$ cat src/rtl/turf_bus_master_arb_pkg.sv
// Shared TURF bus constants: FSM state encoding, bytes per word, address bank map
// and the legal ranges of the master's timing parameters.
package turf_bus_pkg;

    typedef enum logic [2:0] {
        ST_IDLE  = 3'd0,
        ST_ADDR  = 3'd1,
        ST_WDATA = 3'd2,
        ST_RWAIT = 3'd3,
        ST_RDATA = 3'd4,
        ST_GAP   = 3'd5
    } state_e;

    localparam int NUM_BYTES = 4;

    // Address [7:6] selects the bank, [5:0] the index within it.
    localparam logic [1:0] BANK_REGS = 2'd0;
    localparam logic [1:0] BANK_EVT0 = 2'd1;
    localparam logic [1:0] BANK_EVT1 = 2'd2;
    localparam logic [1:0] BANK_SCAL = 2'd3;

    localparam int RD_DLY_MIN = 1;
    localparam int RD_DLY_MAX = 7;
    localparam int GAP_MIN    = 1;
    localparam int GAP_MAX    = 3;

endpackage

$ cat src/rtl/turf_bus_master_arb_if.sv
// TURF byte-wide bus as seen by the master (drives nCS/WnR/DIO) and the slave.
interface turf_bus_master_arb_if;
    logic       bus_ncs_o;
    logic       bus_wnr_o;
    logic [7:0] bus_do_o;
    logic       bus_oe_o;
    logic [7:0] bus_di_i;

    modport master (output bus_ncs_o, bus_wnr_o, bus_do_o, bus_oe_o, input bus_di_i);
    modport slave  (input bus_ncs_o, bus_wnr_o, bus_do_o, bus_oe_o, output bus_di_i);
endinterface

$ cat src/rtl/turf_rr_arb2.sv
// Two-way arbiter with one-hot grant. Round-robin by default; strict priority to
// request 0 when TURF_BUS_FIXED_PRIO_EN is defined.
module turf_rr_arb2 (
    input  logic       clk_i,
    input  logic       rst_i,
    input  logic [1:0] req_i,
    input  logic       accept_i,
    output logic [1:0] gnt_o
);
`ifdef TURF_BUS_FIXED_PRIO_EN
    always_comb begin
        gnt_o = 2'b00;
        if (req_i[0])      gnt_o = 2'b01;
        else if (req_i[1]) gnt_o = 2'b10;
    end
`else
    // last_q = 1 means requester 1 won most recently, so a tie goes to 0.
    logic last_q, last_d;

    always_comb begin
        gnt_o = 2'b00;
        case (req_i)
            2'b01:   gnt_o = 2'b01;
            2'b10:   gnt_o = 2'b10;
            2'b11:   gnt_o = last_q ? 2'b01 : 2'b10;
            default: gnt_o = 2'b00;
        endcase
    end

    always_comb begin
        last_d = last_q;
        if (accept_i && (gnt_o != 2'b00)) last_d = gnt_o[1];
    end

    always_ff @(posedge clk_i) begin
        if (rst_i) last_q <= 1'b1;
        else       last_q <= last_d;
    end
`endif
endmodule

$ cat src/rtl/turf_bus_master_arb.sv
// Arbitrates two requesters onto the TURF byte bus: address cycle, four data bytes
// LSB first, then a bus-release gap. Optional macro: TURF_BUS_FIXED_PRIO_EN.
module turf_bus_master_arb
    import turf_bus_pkg::*;
#(
    parameter int RD_SAMPLE_DLY = 2,
    parameter int GAP_CYCLES    = 1
) (
    input  logic        clk_i,
    input  logic        rst_i,
    input  logic        req0_valid_i,
    input  logic        req0_wr_i,
    input  logic [7:0]  req0_addr_i,
    input  logic [31:0] req0_wdata_i,
    output logic        req0_ready_o,
    output logic        req0_done_o,
    output logic [31:0] req0_rdata_o,
    input  logic        req1_valid_i,
    input  logic        req1_wr_i,
    input  logic [7:0]  req1_addr_i,
    input  logic [31:0] req1_wdata_i,
    output logic        req1_ready_o,
    output logic        req1_done_o,
    output logic [31:0] req1_rdata_o,
    turf_bus_master_arb_if.master bus
);
    if (RD_SAMPLE_DLY < RD_DLY_MIN || RD_SAMPLE_DLY > RD_DLY_MAX) begin : g_bad_dly
        $error("RD_SAMPLE_DLY out of range");
    end
    if (GAP_CYCLES < GAP_MIN || GAP_CYCLES > GAP_MAX) begin : g_bad_gap
        $error("GAP_CYCLES out of range");
    end

    localparam logic [2:0] LAST_BYTE  = 3'(NUM_BYTES - 1);
    localparam logic [2:0] RWAIT_LAST = 3'(RD_SAMPLE_DLY - 2);
    localparam logic [2:0] GAP_LAST   = 3'(GAP_CYCLES - 1);

    state_e            state_q, state_d;
    logic [2:0]        cnt_q, cnt_d;
    logic              wr_q, wr_d;
    logic [7:0]        addr_q, addr_d;
    logic [31:0]       shreg_q, shreg_d;
    logic              gsel_q, gsel_d;
    logic [1:0][31:0]  rdata_q, rdata_d;

    logic [1:0] req_vld, gnt;
    logic       accept, done;
    logic       ncs, wnr, oe;
    logic [7:0] dout;

    assign req_vld = {req1_valid_i, req0_valid_i};
    assign accept  = (state_q == ST_IDLE) && (req_vld != 2'b00) && !rst_i;

    turf_rr_arb2 u_arb (
        .clk_i    (clk_i),
        .rst_i    (rst_i),
        .req_i    (req_vld),
        .accept_i (accept),
        .gnt_o    (gnt)
    );

    // shreg_q shifts write bytes out of [7:0] and read bytes in at [31:24].
    always_comb begin
        state_d = state_q;
        cnt_d   = cnt_q;
        wr_d    = wr_q;
        addr_d  = addr_q;
        shreg_d = shreg_q;
        gsel_d  = gsel_q;
        rdata_d = rdata_q;
        ncs     = 1'b1;
        wnr     = wr_q;
        oe      = 1'b0;
        dout    = 8'h00;
        done    = 1'b0;
        case (state_q)
            ST_IDLE: begin
                wnr = 1'b1;
                if (accept) begin
                    gsel_d  = gnt[1];
                    wr_d    = gnt[1] ? req1_wr_i    : req0_wr_i;
                    addr_d  = gnt[1] ? req1_addr_i  : req0_addr_i;
                    shreg_d = gnt[1] ? req1_wdata_i : req0_wdata_i;
                    state_d = ST_ADDR;
                end
            end
            ST_ADDR: begin
                ncs   = 1'b0;
                oe    = 1'b1;
                dout  = addr_q;
                cnt_d = 3'd0;
                if (wr_q)                    state_d = ST_WDATA;
                else if (RD_SAMPLE_DLY == 1) state_d = ST_RDATA;
                else                         state_d = ST_RWAIT;
            end
            ST_WDATA: begin
                oe      = 1'b1;
                dout    = shreg_q[7:0];
                shreg_d = {8'h00, shreg_q[31:8]};
                cnt_d   = cnt_q + 3'd1;
                if (cnt_q == LAST_BYTE) begin
                    cnt_d   = 3'd0;
                    state_d = ST_GAP;
                end
            end
            ST_RWAIT: begin
                cnt_d = cnt_q + 3'd1;
                if (cnt_q == RWAIT_LAST) begin
                    cnt_d   = 3'd0;
                    state_d = ST_RDATA;
                end
            end
            ST_RDATA: begin
                shreg_d = {bus.bus_di_i, shreg_q[31:8]};
                cnt_d   = cnt_q + 3'd1;
                if (cnt_q == LAST_BYTE) begin
                    rdata_d[gsel_q] = shreg_d;
                    cnt_d           = 3'd0;
                    state_d         = ST_GAP;
                end
            end
            ST_GAP: begin
                done  = (cnt_q == 3'd0);
                cnt_d = cnt_q + 3'd1;
                if (cnt_q == GAP_LAST) begin
                    cnt_d   = 3'd0;
                    state_d = ST_IDLE;
                end
            end
            default: state_d = ST_IDLE;
        endcase
    end

    always_ff @(posedge clk_i) begin
        if (rst_i) begin
            state_q <= ST_IDLE;
            cnt_q   <= 3'd0;
            wr_q    <= 1'b1;
            addr_q  <= 8'h00;
            shreg_q <= 32'h0;
            gsel_q  <= 1'b0;
            rdata_q <= '0;
        end else begin
            state_q <= state_d;
            cnt_q   <= cnt_d;
            wr_q    <= wr_d;
            addr_q  <= addr_d;
            shreg_q <= shreg_d;
            gsel_q  <= gsel_d;
            rdata_q <= rdata_d;
        end
    end

    assign bus.bus_ncs_o = ncs;
    assign bus.bus_wnr_o = wnr;
    assign bus.bus_oe_o  = oe;
    assign bus.bus_do_o  = dout;

    assign req0_ready_o = accept & gnt[0];
    assign req1_ready_o = accept & gnt[1];
    assign req0_done_o  = done & !gsel_q & !rst_i;
    assign req1_done_o  = done &  gsel_q & !rst_i;
    assign req0_rdata_o = rdata_q[0];
    assign req1_rdata_o = rdata_q[1];

endmodule

$ cat src/flat_wrapper.sv
// flat-port wrapper written by rule: the top's interface ports become plain ports
module turf_bus_master_arb_flat import turf_bus_pkg::*;
#(
    parameter int RD_SAMPLE_DLY = 2,
    parameter int GAP_CYCLES    = 1
)
  (clk_i, rst_i, req0_valid_i, req0_wr_i, req0_addr_i, req0_wdata_i, req0_ready_o, req0_done_o, req0_rdata_o, req1_valid_i, req1_wr_i, req1_addr_i, req1_wdata_i, req1_ready_o, req1_done_o, req1_rdata_o, bus_bus_ncs_o, bus_bus_wnr_o, bus_bus_do_o, bus_bus_oe_o, bus_bus_di_i);
  turf_bus_master_arb_if bus_i ();
  input  logic clk_i;
  input  logic rst_i;
  input  logic req0_valid_i;
  input  logic req0_wr_i;
  input  logic [7:0] req0_addr_i;
  input  logic [31:0] req0_wdata_i;
  output logic req0_ready_o;
  output logic req0_done_o;
  output logic [31:0] req0_rdata_o;
  input  logic req1_valid_i;
  input  logic req1_wr_i;
  input  logic [7:0] req1_addr_i;
  input  logic [31:0] req1_wdata_i;
  output logic req1_ready_o;
  output logic req1_done_o;
  output logic [31:0] req1_rdata_o;
  output wire logic [$bits(bus_i.bus_ncs_o)-1:0] bus_bus_ncs_o;
  output wire logic [$bits(bus_i.bus_wnr_o)-1:0] bus_bus_wnr_o;
  output wire logic [$bits(bus_i.bus_do_o)-1:0] bus_bus_do_o;
  output wire logic [$bits(bus_i.bus_oe_o)-1:0] bus_bus_oe_o;
  input wire logic [$bits(bus_i.bus_di_i)-1:0] bus_bus_di_i;
  assign bus_bus_ncs_o = bus_i.bus_ncs_o;
  assign bus_bus_wnr_o = bus_i.bus_wnr_o;
  assign bus_bus_do_o = bus_i.bus_do_o;
  assign bus_bus_oe_o = bus_i.bus_oe_o;
  assign bus_i.bus_di_i = bus_bus_di_i;
  turf_bus_master_arb #(.RD_SAMPLE_DLY(RD_SAMPLE_DLY), .GAP_CYCLES(GAP_CYCLES)) u_core (.clk_i(clk_i), .rst_i(rst_i), .req0_valid_i(req0_valid_i), .req0_wr_i(req0_wr_i), .req0_addr_i(req0_addr_i), .req0_wdata_i(req0_wdata_i), .req0_ready_o(req0_ready_o), .req0_done_o(req0_done_o), .req0_rdata_o(req0_rdata_o), .req1_valid_i(req1_valid_i), .req1_wr_i(req1_wr_i), .req1_addr_i(req1_addr_i), .req1_wdata_i(req1_wdata_i), .req1_ready_o(req1_ready_o), .req1_done_o(req1_done_o), .req1_rdata_o(req1_rdata_o), .bus(bus_i));
endmodule
$ cat config.mk
export PLATFORM = asap7
export DESIGN_NAME = turf_bus_master_arb_flat
export DESIGN_NICKNAME = d
export VERILOG_FILES = /design/src/rtl/turf_bus_master_arb_pkg.sv /design/src/rtl/turf_bus_master_arb_if.sv /design/src/rtl/turf_rr_arb2.sv /design/src/rtl/turf_bus_master_arb.sv /design/src/flat_wrapper.sv
export SDC_FILE = /design/constraint.sdc
export NUM_CORES = 1
export LEC_CHECK = 0
export BUFFER_PORTS_ARGS = -buffer_cell BUFx2_ASAP7_75t_R
export CORE_ASPECT_RATIO = 0.8
export CORE_MARGIN = 1.5
export CORE_UTILIZATION = 45
export CORNER = BC
export DETAILED_ROUTE_END_ITERATION = 8
export GPL_TIMING_DRIVEN = 0
export PLACE_DENSITY = 0.8
export SLEW_MARGIN = 5
export SYNTH_ARGS = -nofsm -noshare
export SYNTH_HDL_FRONTEND = slang
export SYNTH_SLANG_ARGS = --single-unit
$ cat constraint.sdc
# times in ps, capacitances in fF
create_clock -name clk_i -period 390 [get_ports clk_i]
set_input_delay 39 -clock clk_i [delete_from_list [all_inputs] [get_ports clk_i]]
set_output_delay 39 -clock clk_i [all_outputs]
set_load 0.5 [all_outputs]
==> qor.yml, run 1 <==
timing:
  slew-limit-headroom_pct: 84.59
  timing.fmax_ghz: 3.498
  max_slew.worst_pin.slew_ps: 49.32
  slew_violations: 0
  period_needed_ps: 285.9
  unrepaired_setup_endpoints_after_global_routing: "no"
  post-route-worst-setup-slack_ps: 104.1
  tns_ps: 0
  setup_viol: 0
  hold_violations: 0
  fin_crit_sh_pct: 73.31
  fin_skew_ps: 3.616
drt:
  drc_viols: 0
  starting_drt_drc_count: 184
  route.antenna.remaining_nets: 0
  detail_route.wirelength.m2_um: 802
  dr_wl_m3_um: 922
  detailroute.via_count: 6847
  routed-wl-m4_um: 342
  first_pass_iters: 4
  routed_wire_length_per_instance_um: 2.402
  finalWirelength_um: 2231
  via_per_inst: 7.370
placed_design:
  place_congestion: 0.5762
  dp_worst_setup_slack_ps: 173.2
  dp_hpwl_um: 1767
  io_buffers: 171
cts:
  clock_tree.root_cell: "BUFx4_ASAP7_75t_R"
  cts.htree.levels: 4
  cts_inserted_buffers: 17
  post-cts-setup-buffers: 0
  cts_buffer_depth: 2
  numClockSinks: 113
  worst_skew_pair_later_pin_latency_ps: 62
  clk_pin_slew_worst_paths_ps: 11
  cts_tree: "built"
yosys:
  warning_count_from_the_yosys_run: 1
  synth_cell_type_count: 33
  post_synth_instance_area_um2: 80.45
  synth_flop_cell: "DFFHQNx1_ASAP7_75t_R"
  postSynthNetCount: 725
  synth_seq_cells: 113
  synthesis.area_per_instance_um2: 0.1275
  synthArstFlopShare_pct: 0
  syn-instance-count: 631
  synth.yosys.seq_area_share_pct: 40.96
layout:
  ff_latch_area_um2: 32.95
  nets: 924
  most-common-layout-cells: "213 x BUFx2_ASAP7_75t_R, 113 x DFFHQNx1_ASAP7_75t_R, 106 x INVx1_ASAP7_75t_R, 85 x OA211x2_ASAP7_75t_R, 78 x NAND2x1_ASAP7_75t_R"
  antenna_cell_count: 0
  mostFrequentLayoutCell: "BUFx2_ASAP7_75t_R"
  synthToLayoutAreaGrowth_pct: 26.88
  multi_input_gate_area_in_the_final_layout_um2: 38.08
  fillCellCount: 880
  final_layout_size_suffix_gt1_share_pct: 50.65
pwr:
  fraction_of_power_spent_switching_nets_pct: 32.65
  power_density_nw_per_um2: 17250
  proportion_of_power_drawn_by_the_clock_network_pct: 34.4
  ir_drop_uv: 6589
  combinational_power_share_pct: 31.3
  p_switching_mw: 0.5749
  static_leakage_power_nw: 70.42
  power_report.internal_total_mw: 1.186
  seqPwrFrac_pct: 34.3
floorplan:
  fp.dieArea_um2: 268.5
  io_pins: 173
  design.core.area_um2: 173.0
  die_y_um: 14.96
  die_span_x_um: 17.95
  rows: 43
  initial_core_util_pct: 46.49
grt:
  global_route_wire_length_before_repair_um: 3291
  first_global_vias: 6187
  grt.overflow.total: 0
  grt_start_max_net_pins: 17
  grtUsageTotal_pct: 9.792
worst_setup_path:
  cp_max_stage_cell: "DFFHQNx1_ASAP7_75t_R"
  critPathMaxFanout: 10
  timing.critical_path.from_type: "flip-flop"
  worstSetupEndpointType: "output pin"
  timing.critical_path.arrival_ps: 247
  crit_top_cell: "BUFx2_ASAP7_75t_R"
  critical_path.max_stage_delay_ps: 51
  worst_path_dominant_cell_family: "buffers and inverters"
  worstPathCellList: "BUFx2 > INVx1 > OR3x1 > BUFx3 > OAI22x1 > BUFx2"
  worst-setup-path-type: "flip-flop to output pin"
  cp.required_ps: 351
  wp_buf_inv: 4
run_status:
  outcome: "completed"
flow_run:
  drv_cap: 0
min_path:
  worstHoldPathType: "input pin to flip-flop"
-- through the flow --
stage / hold slack (ps) / power [mW] / cells / instance area [um2] / util, %
final: 3.044 / 1.761 / 929 / 102.1 / 58.99
after floorplan: 42.91 / 1.051 / 631 / 80.45 / -
after global placement: 47.59 / 1.153 / 888 / 95.43 / 55.15
after global routing: 2.411 / 1.799 / 929 / 102.1 / 58.99
after CTS: 0.07343 / 1.754 / 928 / 102.0 / 58.95
after detailed placement: 47.60 / 1.156 / 888 / 95.43 / 55.15
-- tightest hold or removal path, stage by stage --
cell and delay (ps):
BUFx2_ASAP7_75t_R 10, OR2x2_ASAP7_75t_R 16, OAI21x1_ASAP7_75t_R 5, AOI21x1_ASAP7_75t_R 6
-- registers in the layout, indices dropped and copies added, names as in the netlist --
signal	cells
u_core.req1_rdata_o	32
u_core.u_arb.last_q	1
u_core.cnt_q	3
u_core.state_q	3
u_core.wr_q	1
u_core.shreg_q	32
u_core.gsel_q	1
u_core.req0_rdata_o	32
u_core.addr_q	8
-- cell type report --
class                   instances  share of cell area, %
plain buffers                  54                  4.685
clock buffers                  25                  5.228
clock inverters                 7                 0.6428
inverters                     106                  4.542
multi-input cells             358                  37.31
flip-flops and latches        113                  32.28
well taps                      86                  2.457
repair buffers                180                  12.86
-- metal layers --
layer,up-vias,global-route usage [%]
M7,-,0
M6,0,0
M5,4,4.749
M4,128,5.107
M3,616,16.88
M2,3522,21.77
M1,2577,-
-- worst paths after layout --
path / cells after the start / slack, ps / from / end
worst max-delay path: 6 / 104 / u_core.state_q[1] / bus_bus_do_o[1]
worst min-delay path: 4 / 3 / req1_wr_i / u_core.wr_q
worst max register to register: 6 / 187 / u_core.state_q[0] / u_core.req0_rdata_o[26]
worst min register to register: 1 / 48 / u_core.shreg_q[31] / u_core.shreg_q[31]
-- power by group through the flow --
stage	combinational [mW]	clock [mW]	sequential, mW
after floorplan	0.445	0	0.607
after global placement	0.536	0	0.617
after detailed placement	0.540	0	0.617
after CTS	0.545	0.605	0.604
after global routing	0.572	0.619	0.608
final	0.551	0.605	0.605
-- kinds of logic after synthesis --
logic type	after synthesis	synth area share, %
buffers and inverters	160	11.71
flip-flops	113	40.96
XOR/XNOR	1	0.1993
AND/OR/NAND/NOR	144	16.53
AO/OA/AOI/OAI	213	30.61
-- Yosys cell counts (6+ instances only) --
library cell	number	area (um2)
DFFHQNx1_ASAP7_75t_R	113	32.95
INVx1_ASAP7_75t_R	106	4.636
OA211x2_ASAP7_75t_R	85	9.914
NAND2x1_ASAP7_75t_R	78	6.823
AO32x1_ASAP7_75t_R	41	4.782
BUFx2_ASAP7_75t_R	32	2.333
OA21x2_ASAP7_75t_R	29	2.960
AO21x1_ASAP7_75t_R	28	2.449
AND2x2_ASAP7_75t_R	17	1.487
OR2x2_ASAP7_75t_R	17	1.487
BUFx3_ASAP7_75t_R	11	0.9623
AOI21x1_ASAP7_75t_R	10	1.166
AOI221x1_ASAP7_75t_R	8	1.633
OAI22x1_ASAP7_75t_R	8	1.166
BUFx6f_ASAP7_75t_R	7	1.021
OR3x1_ASAP7_75t_R	6	0.5249
-- repair_timing --
item	in CTS	in global routing
gates resized for setup	0	0
hold endpoints to repair	8	1
hold buffers	8	1
Power figures use the tool's default switching activity.
==> run 2: changes to the inputs <==
==> constraint.sdc (replaced) <==
# times in ps, capacitances in fF
create_clock -name clk_i -period 290 [get_ports clk_i]
set_input_delay 29 -clock clk_i [delete_from_list [all_inputs] [get_ports clk_i]]
set_output_delay 29 -clock clk_i [all_outputs]
set_load 0.5 [all_outputs]
==> run 2 against run 1 <==
- total power increased by 37%
- register-to-register slack got worse by 110 ps
- count of clock-buffer cells in the layout unchanged
- sequential cell count unchanged
==> qor.yml, run 2 (same netlist as run 1, synthesis figures left out) <==
run_status:
  outcome: "completed"  # unchanged
placed_design:
  place_congestion: 0.5762  # unchanged
  dpl-instance-area_um2: 95.43  # unchanged
  dp_hpwl_um: 1767  # unchanged
  dp_worst_setup_slack_ps: 83.18  # was 173.2 ps
  io_buffers: 171  # unchanged
  dp_cells: 888  # unchanged
worst_setup_path:
  cp.required_ps: 261  # was 351 ps
  worst-r2r-setup-slack_ps: 75  # was 187 ps
  timing.critical_path.from_type: "flip-flop"  # unchanged
  r2r-start: "u_core.state_q[1]"  # was u_core.state_q[0]
  critPathMaxFanout: 10  # unchanged
  worstSetupEndpointType: "output pin"  # unchanged
  timing.critical_path.arrival_ps: 247  # about the same
  rr_worst_depth: 7  # was 6
  r2r_endpoint: "u_core.shreg_q[4]"  # was u_core.req0_rdata_o[26]
  worst-setup-path-type: "flip-flop to output pin"  # unchanged
grt:
  grtUsageTotal_pct: 10.04  # was 9.792%
  first_global_vias: 6434  # was 6187
  global_route_wire_length_before_repair_um: 3400  # was 3291 um
  grt_start_max_net_pins: 17  # unchanged
  grt.overflow.total: 0  # unchanged
timing:
  fin_crit_sh_pct: 95.16
  hold_violations: 0  # unchanged
  slew-limit-headroom_pct: 84.60  # was 84.59%
  setup_viol: 0  # unchanged
  fin_skew_ps: 3.364  # was 3.616 ps
  unrepaired_setup_endpoints_after_global_routing: "no"  # unchanged
  final_layout_worst_hold_slack_ps: 0.5301  # was 3.044 ps
  slew_violations: 0  # unchanged
  timing.fmax_ghz: 3.624
  period_needed_ps: 276.0
  post-route-worst-setup-slack_ps: 14.04  # was 104.1 ps
  tns_ps: 0  # unchanged
  max_slew.worst_pin.slew_ps: 49.27  # was 49.32 ps
pwr:
  static_leakage_power_nw: 72.87  # was 70.42 nW
  power_report.internal_total_mw: 1.626  # was 1.186 mW
  p_switching_mw: 0.7842  # was 0.5749 mW
  fraction_of_power_spent_switching_nets_pct: 32.53  # was 32.65%
  power_density_nw_per_um2: 22800  # was 17250 nW/um2
  combinational_power_share_pct: 32.5  # was 31.3%
  seqPwrFrac_pct: 33.7  # was 34.3%
  proportion_of_power_drawn_by_the_clock_network_pct: 33.7  # was 34.4%
  ir_drop_uv: 8965  # was 6589 uV
  total_power_mw: 2.411  # was 1.761 mW
drt:
  drc_viols: 0  # unchanged
  routed_wire_length_per_instance_um: 2.328  # was 2.402 um
  route.antenna.remaining_nets: 0  # unchanged
  detailroute.via_count: 7046  # was 6847
  starting_drt_drc_count: 143  # was 184
  finalWirelength_um: 2279  # was 2231 um
  via_per_inst: 7.197  # was 7.370
  first_pass_iters: 4  # unchanged
flow_run:
  drv_cap: 0  # unchanged
cts:
  clk_pin_slew_worst_paths_ps: 11  # about the same
  cts_inserted_buffers: 17  # unchanged
  cts.repair.resized: 0  # unchanged
  worst_skew_pair_later_pin_latency_ps: 62  # about the same
  cts_buffer_depth: 2  # unchanged
  numClockSinks: 113  # unchanged
  cts_tree: "built"  # unchanged
  cts.htree.levels: 4  # unchanged
  clock_tree.root_cell: "BUFx4_ASAP7_75t_R"  # unchanged
min_path:
  min_path_cells: 4  # unchanged
  hp-start: "req1_wdata_i[25]"  # was req1_wr_i
  hold_path_end: "u_core.shreg_q[25]"  # was u_core.wr_q
  worstHoldPathType: "input pin to flip-flop"  # unchanged
layout:
  final_layout_size_suffix_gt1_share_pct: 53.42  # was 50.65%
  final_cells: 979  # was 929
  fillCellCount: 858  # was 880
  nets: 974  # was 924
  synthToLayoutAreaGrowth_pct: 31.41  # was 26.88%
  antenna_cell_count: 0  # unchanged
  final_area_um2: 105.7  # was 102.1 um2
  mostFrequentLayoutCell: "BUFx2_ASAP7_75t_R"  # unchanged
  final_core_utilization_pct: 61.10  # was 58.99%
  most-common-layout-cells: "263 x BUFx2_ASAP7_75t_R, 113 x DFFHQNx1_ASAP7_75t_R, 106 x INVx1_ASAP7_75t_R, 85 x OA211x2_ASAP7_75t_R, 78 x NAND2x1_ASAP7_75t_R"  # was 213 x BUFx2_ASAP7_75t_R, 113 x DFFHQNx1_ASAP7_75t_R, 106 x INVx1_ASAP7_75t_R, 85 x OA211x2_ASAP7_75t_R, 78 x NAND2x1_ASAP7_75t_R
floorplan:
  die_y_um: 14.96  # unchanged
  rows: 43  # unchanged
  die_span_x_um: 17.95  # unchanged
  fp.dieArea_um2: 268.5  # unchanged
  design.core.area_um2: 173.0  # unchanged
  initial_core_util_pct: 46.49  # unchanged
  io_pins: 173  # unchanged
[run 2: changes by cell type in the layout (fill, tap and decap cells not counted), sizes merged]
cell	delta
BUF	+50
[run 2: what timing repair did]
| action | CTS | global route |
|---|---|---|
| hold buffers | 56 | 3 |
| setup buffers | 0 | 0 |
| hold endpoints to repair | 34 | 3 |
[run 2: power groups by stage]
stage | registers, mW | logic (mW) | clock network, mW
global route | 0.817 | 0.813 | 0.833
floorplan | 0.816 | 0.598 | 0
finish | 0.813 | 0.784 | 0.813
global placement | 0.829 | 0.721 | 0
CTS | 0.812 | 0.774 | 0.814
detailed placement | 0.830 | 0.726 | 0
[run 2: worst max-delay path by stage]
stage                     slack [ps]               from            endpoint
after floorplan                  101  u_core.state_q[1]  u_core.shreg_q[10]
final                             14  u_core.state_q[1]     bus_bus_do_o[1]
after global placement            84  u_core.state_q[1]     bus_bus_do_o[2]
after detailed placement          83  u_core.state_q[1]     bus_bus_do_o[1]
after CTS                         15  u_core.state_q[1]     bus_bus_do_o[1]
after global routing               6  u_core.state_q[1]     bus_bus_do_o[1]
[run 2: layer usage]
metal	vias to the layer above	routed length, um	GRT usage, %	part of all wire [%]
M6	0	0	0	0
M3	599	966	17.95	42
M1	2677	-	-	-
M4	137	330	4.890	14
M5	0	156	4.421	6.8
M2	3633	827	22.29	36
M7	-	0	0	0
[run 2: layout make-up]
type | count | area [um2] | share of cell area, %
plain buffers | 54 | 4.782 | 4.523
clock buffers | 25 | 5.336 | 5.048
clock inverters | 7 | 0.6561 | 0.6206
inverters | 106 | 4.636 | 4.386
multi-input cells | 358 | 38.08 | 36.02
flip-flops and latches | 113 | 32.95 | 31.17
well taps | 86 | 2.508 | 2.372
repair buffers | 230 | 16.77 | 15.86
[run 2: worst max-delay path, cell delays in order, from the launching register on]
cell,delay (ps)
DFFHQNx1_ASAP7_75t_R,51
BUFx2_ASAP7_75t_R,31
INVx1_ASAP7_75t_R,18
OR3x1_ASAP7_75t_R,26
BUFx3_ASAP7_75t_R,25
OAI22x1_ASAP7_75t_R,13
BUFx2_ASAP7_75t_R,16
==> run 3: changes to the inputs <==
==> constraint.sdc (replaced) <==
# times in ps, capacitances in fF
create_clock -name clk_i -period 294 [get_ports clk_i]
set_input_delay 29.4 -clock clk_i [delete_from_list [all_inputs] [get_ports clk_i]]
set_output_delay 29.4 -clock clk_i [all_outputs]
set_load 0.5 [all_outputs]
==> run 3 against run 2 <==
- total power fell by 1.6%
- first-iteration DRC count rose by 0.70%
- sequential power fell by 1%
- setup slack improved by 2.7 ps
- register-to-register slack improved by 3 ps
- die area did not move
- combinational power fell by 2%
- hold slack improved by 0.37 ps
==> qor.yml, run 3 (same netlist as run 1, synthesis figures left out) <==
cts:
  worst_skew_pair_later_pin_latency_ps: 62  # about the same
  clock_tree.root_cell: "BUFx4_ASAP7_75t_R"  # unchanged
  cts_buffer_depth: 2  # unchanged
  cts.repair.resized: 0  # unchanged
  clk_pin_slew_worst_paths_ps: 11  # about the same
  cts.htree.levels: 4  # unchanged
  numClockSinks: 113  # unchanged
  cts_tree: "built"  # unchanged
  cts_inserted_buffers: 17  # unchanged
  post-cts-setup-buffers: 0  # unchanged
placed_design:
  dp_hpwl_um: 1767  # unchanged
  place_congestion: 0.5762  # unchanged
  io_buffers: 171  # unchanged
drt:
  drc_viols: 0  # unchanged
  route.antenna.remaining_nets: 0  # unchanged
  routed_wire_length_per_instance_um: 2.330  # was 2.328 um
  detailroute.via_count: 7031  # was 7046
  dr_wl_m3_um: 967  # was 966 um
  finalWirelength_um: 2274  # was 2279 um
  starting_drt_drc_count: 144  # was 143
  first_pass_iters: 4  # unchanged
  via_per_inst: 7.204  # was 7.197
  routed-wl-m4_um: 335  # was 330 um
  top_layer: "M5"  # unchanged
  detail_route.wirelength.m2_um: 818  # was 827 um
timing:
  fin_crit_sh_pct: 94.30
  final_layout_worst_hold_slack_ps: 0.9037  # was 0.5301 ps
  slew-limit-headroom_pct: 84.76  # was 84.60%
  setup_viol: 0  # unchanged
  hold_violations: 0  # unchanged
  tns_ps: 0  # unchanged
  unrepaired_setup_endpoints_after_global_routing: "no"  # unchanged
  timing.fmax_ghz: 3.607
  period_needed_ps: 277.2
  slew_violations: 0  # unchanged
  max_slew.worst_pin.slew_ps: 48.77  # was 49.27 ps
  fin_skew_ps: 3.351  # was 3.364 ps
layout:
  mostFrequentLayoutCell: "BUFx2_ASAP7_75t_R"  # unchanged
  ff_latch_area_um2: 32.95  # unchanged
  antenna_cell_count: 0  # unchanged
  final_layout_size_suffix_gt1_share_pct: 53.26  # was 53.42%
  fillCellCount: 861  # was 858
  most-common-layout-cells: "260 x BUFx2_ASAP7_75t_R, 113 x DFFHQNx1_ASAP7_75t_R, 106 x INVx1_ASAP7_75t_R, 85 x OA211x2_ASAP7_75t_R, 78 x NAND2x1_ASAP7_75t_R"  # was 263 x BUFx2_ASAP7_75t_R, 113 x DFFHQNx1_ASAP7_75t_R, 106 x INVx1_ASAP7_75t_R, 85 x OA211x2_ASAP7_75t_R, 78 x NAND2x1_ASAP7_75t_R
  nets: 971  # was 974
  synthToLayoutAreaGrowth_pct: 31.14  # was 31.41%
  multi_input_gate_area_in_the_final_layout_um2: 38.08  # unchanged
run_status:
  outcome: "completed"  # unchanged
worst_setup_path:
  worst-r2r-setup-slack_ps: 78  # was 75 ps
  timing.critical_path.arrival_ps: 248  # was 247 ps
  cp.required_ps: 265  # was 261 ps
  worstSetupEndpointType: "output pin"  # unchanged
  critPathMaxFanout: 10  # unchanged
  timing.critical_path.from_type: "flip-flop"  # unchanged
  worst-setup-path-type: "flip-flop to output pin"  # unchanged
floorplan:
  design.core.area_um2: 173.0  # unchanged
  initial_core_util_pct: 46.49  # unchanged
  die_y_um: 14.96  # unchanged
  die_span_x_um: 17.95  # unchanged
  fp.dieArea_um2: 268.5  # unchanged
  rows: 43  # unchanged
  io_pins: 173  # unchanged
pwr:
  static_leakage_power_nw: 72.73  # was 72.87 nW
  power_density_nw_per_um2: 22480  # was 22800 nW/um2
  ir_drop_uv: 8825  # was 8965 uV
grt:
  grt.overflow.total: 0  # unchanged
  grt_start_max_net_pins: 17  # unchanged
  first_global_vias: 6420  # was 6434
  global_route_wire_length_before_repair_um: 3396  # was 3400 um
  grtUsageTotal_pct: 10.04  # about the same
min_path:
  worstHoldPathType: "input pin to flip-flop"  # unchanged
flow_run:
  drv_cap: 0  # unchanged
## run 3: path summary, 6_finish.rpt
path | from | to | cells past startpoint
worst max-delay path | u_core.state_q[1] | bus_bus_do_o[1] | 6
worst min register to register | u_core.shreg_q[31] | u_core.shreg_q[31] | 1
worst max register to register | u_core.state_q[1] | u_core.shreg_q[4] | 7
worst min-delay path | req0_addr_i[6] | u_core.addr_q[6] | 3
## run 3: layout make-up
class                   count  share of cell area (%)
multi-input cells         358                   36.10
flip-flops and latches    113                   31.23
well taps                  86                   2.377
plain buffers              54                   4.533
clock buffers              25                   5.058
clock inverters             7                  0.6219
inverters                 106                   4.395
repair buffers            227                   15.69
## run 3: power breakdown
group / internal, mW / total [mW] / switching [mW]
clock: 0.524 / 0.802 / 0.278
sequential: 0.714 / 0.802 / 0.0877
combinational: 0.362 / 0.768 / 0.406
total: 1.60 / 2.37 / 0.772
## run 3: what timing repair did
| item | in CTS | in global routing |
|---|---|---|
| hold buffers | 54 | 2 |
| endpoints found under the hold margin | 34 | 2 |
| endpoints found under the setup margin | 0 | 0 |
## run 3: metal layers
metal  vias up  track usage [%]
M1        2671                -
M6           0                0
M3         600            17.92
M5           0            4.421
M2        3641            22.35
M7           -                0
M4         119            4.818
## run 3: stage by stage
| step | util [%] | worst slack [ps] | area [um2] | power, mW | instances |
|---|---|---|---|---|---|
| after floorplan | - | 104.7 | 80.45 | 1.395 | 631 |
| after global placement | 55.15 | 87.11 | 95.43 | 1.529 | 888 |
| after detailed placement | 55.15 | 86.78 | 95.43 | 1.534 | 888 |
| after CTS | 60.89 | 18.93 | 105.4 | 2.362 | 974 |
| after global routing | 60.97 | 9.639 | 105.5 | 2.425 | 976 |
| final | 60.97 | 16.77 | 105.5 | 2.372 | 976 |
## run 3: worst max-delay path, cell delays in order (launching register included)
cell                  delay, ps
DFFHQNx1_ASAP7_75t_R         51
BUFx2_ASAP7_75t_R            31
INVx1_ASAP7_75t_R            18
OR3x1_ASAP7_75t_R            26
BUFx3_ASAP7_75t_R            24
OAI22x1_ASAP7_75t_R          14
BUFx2_ASAP7_75t_R            16
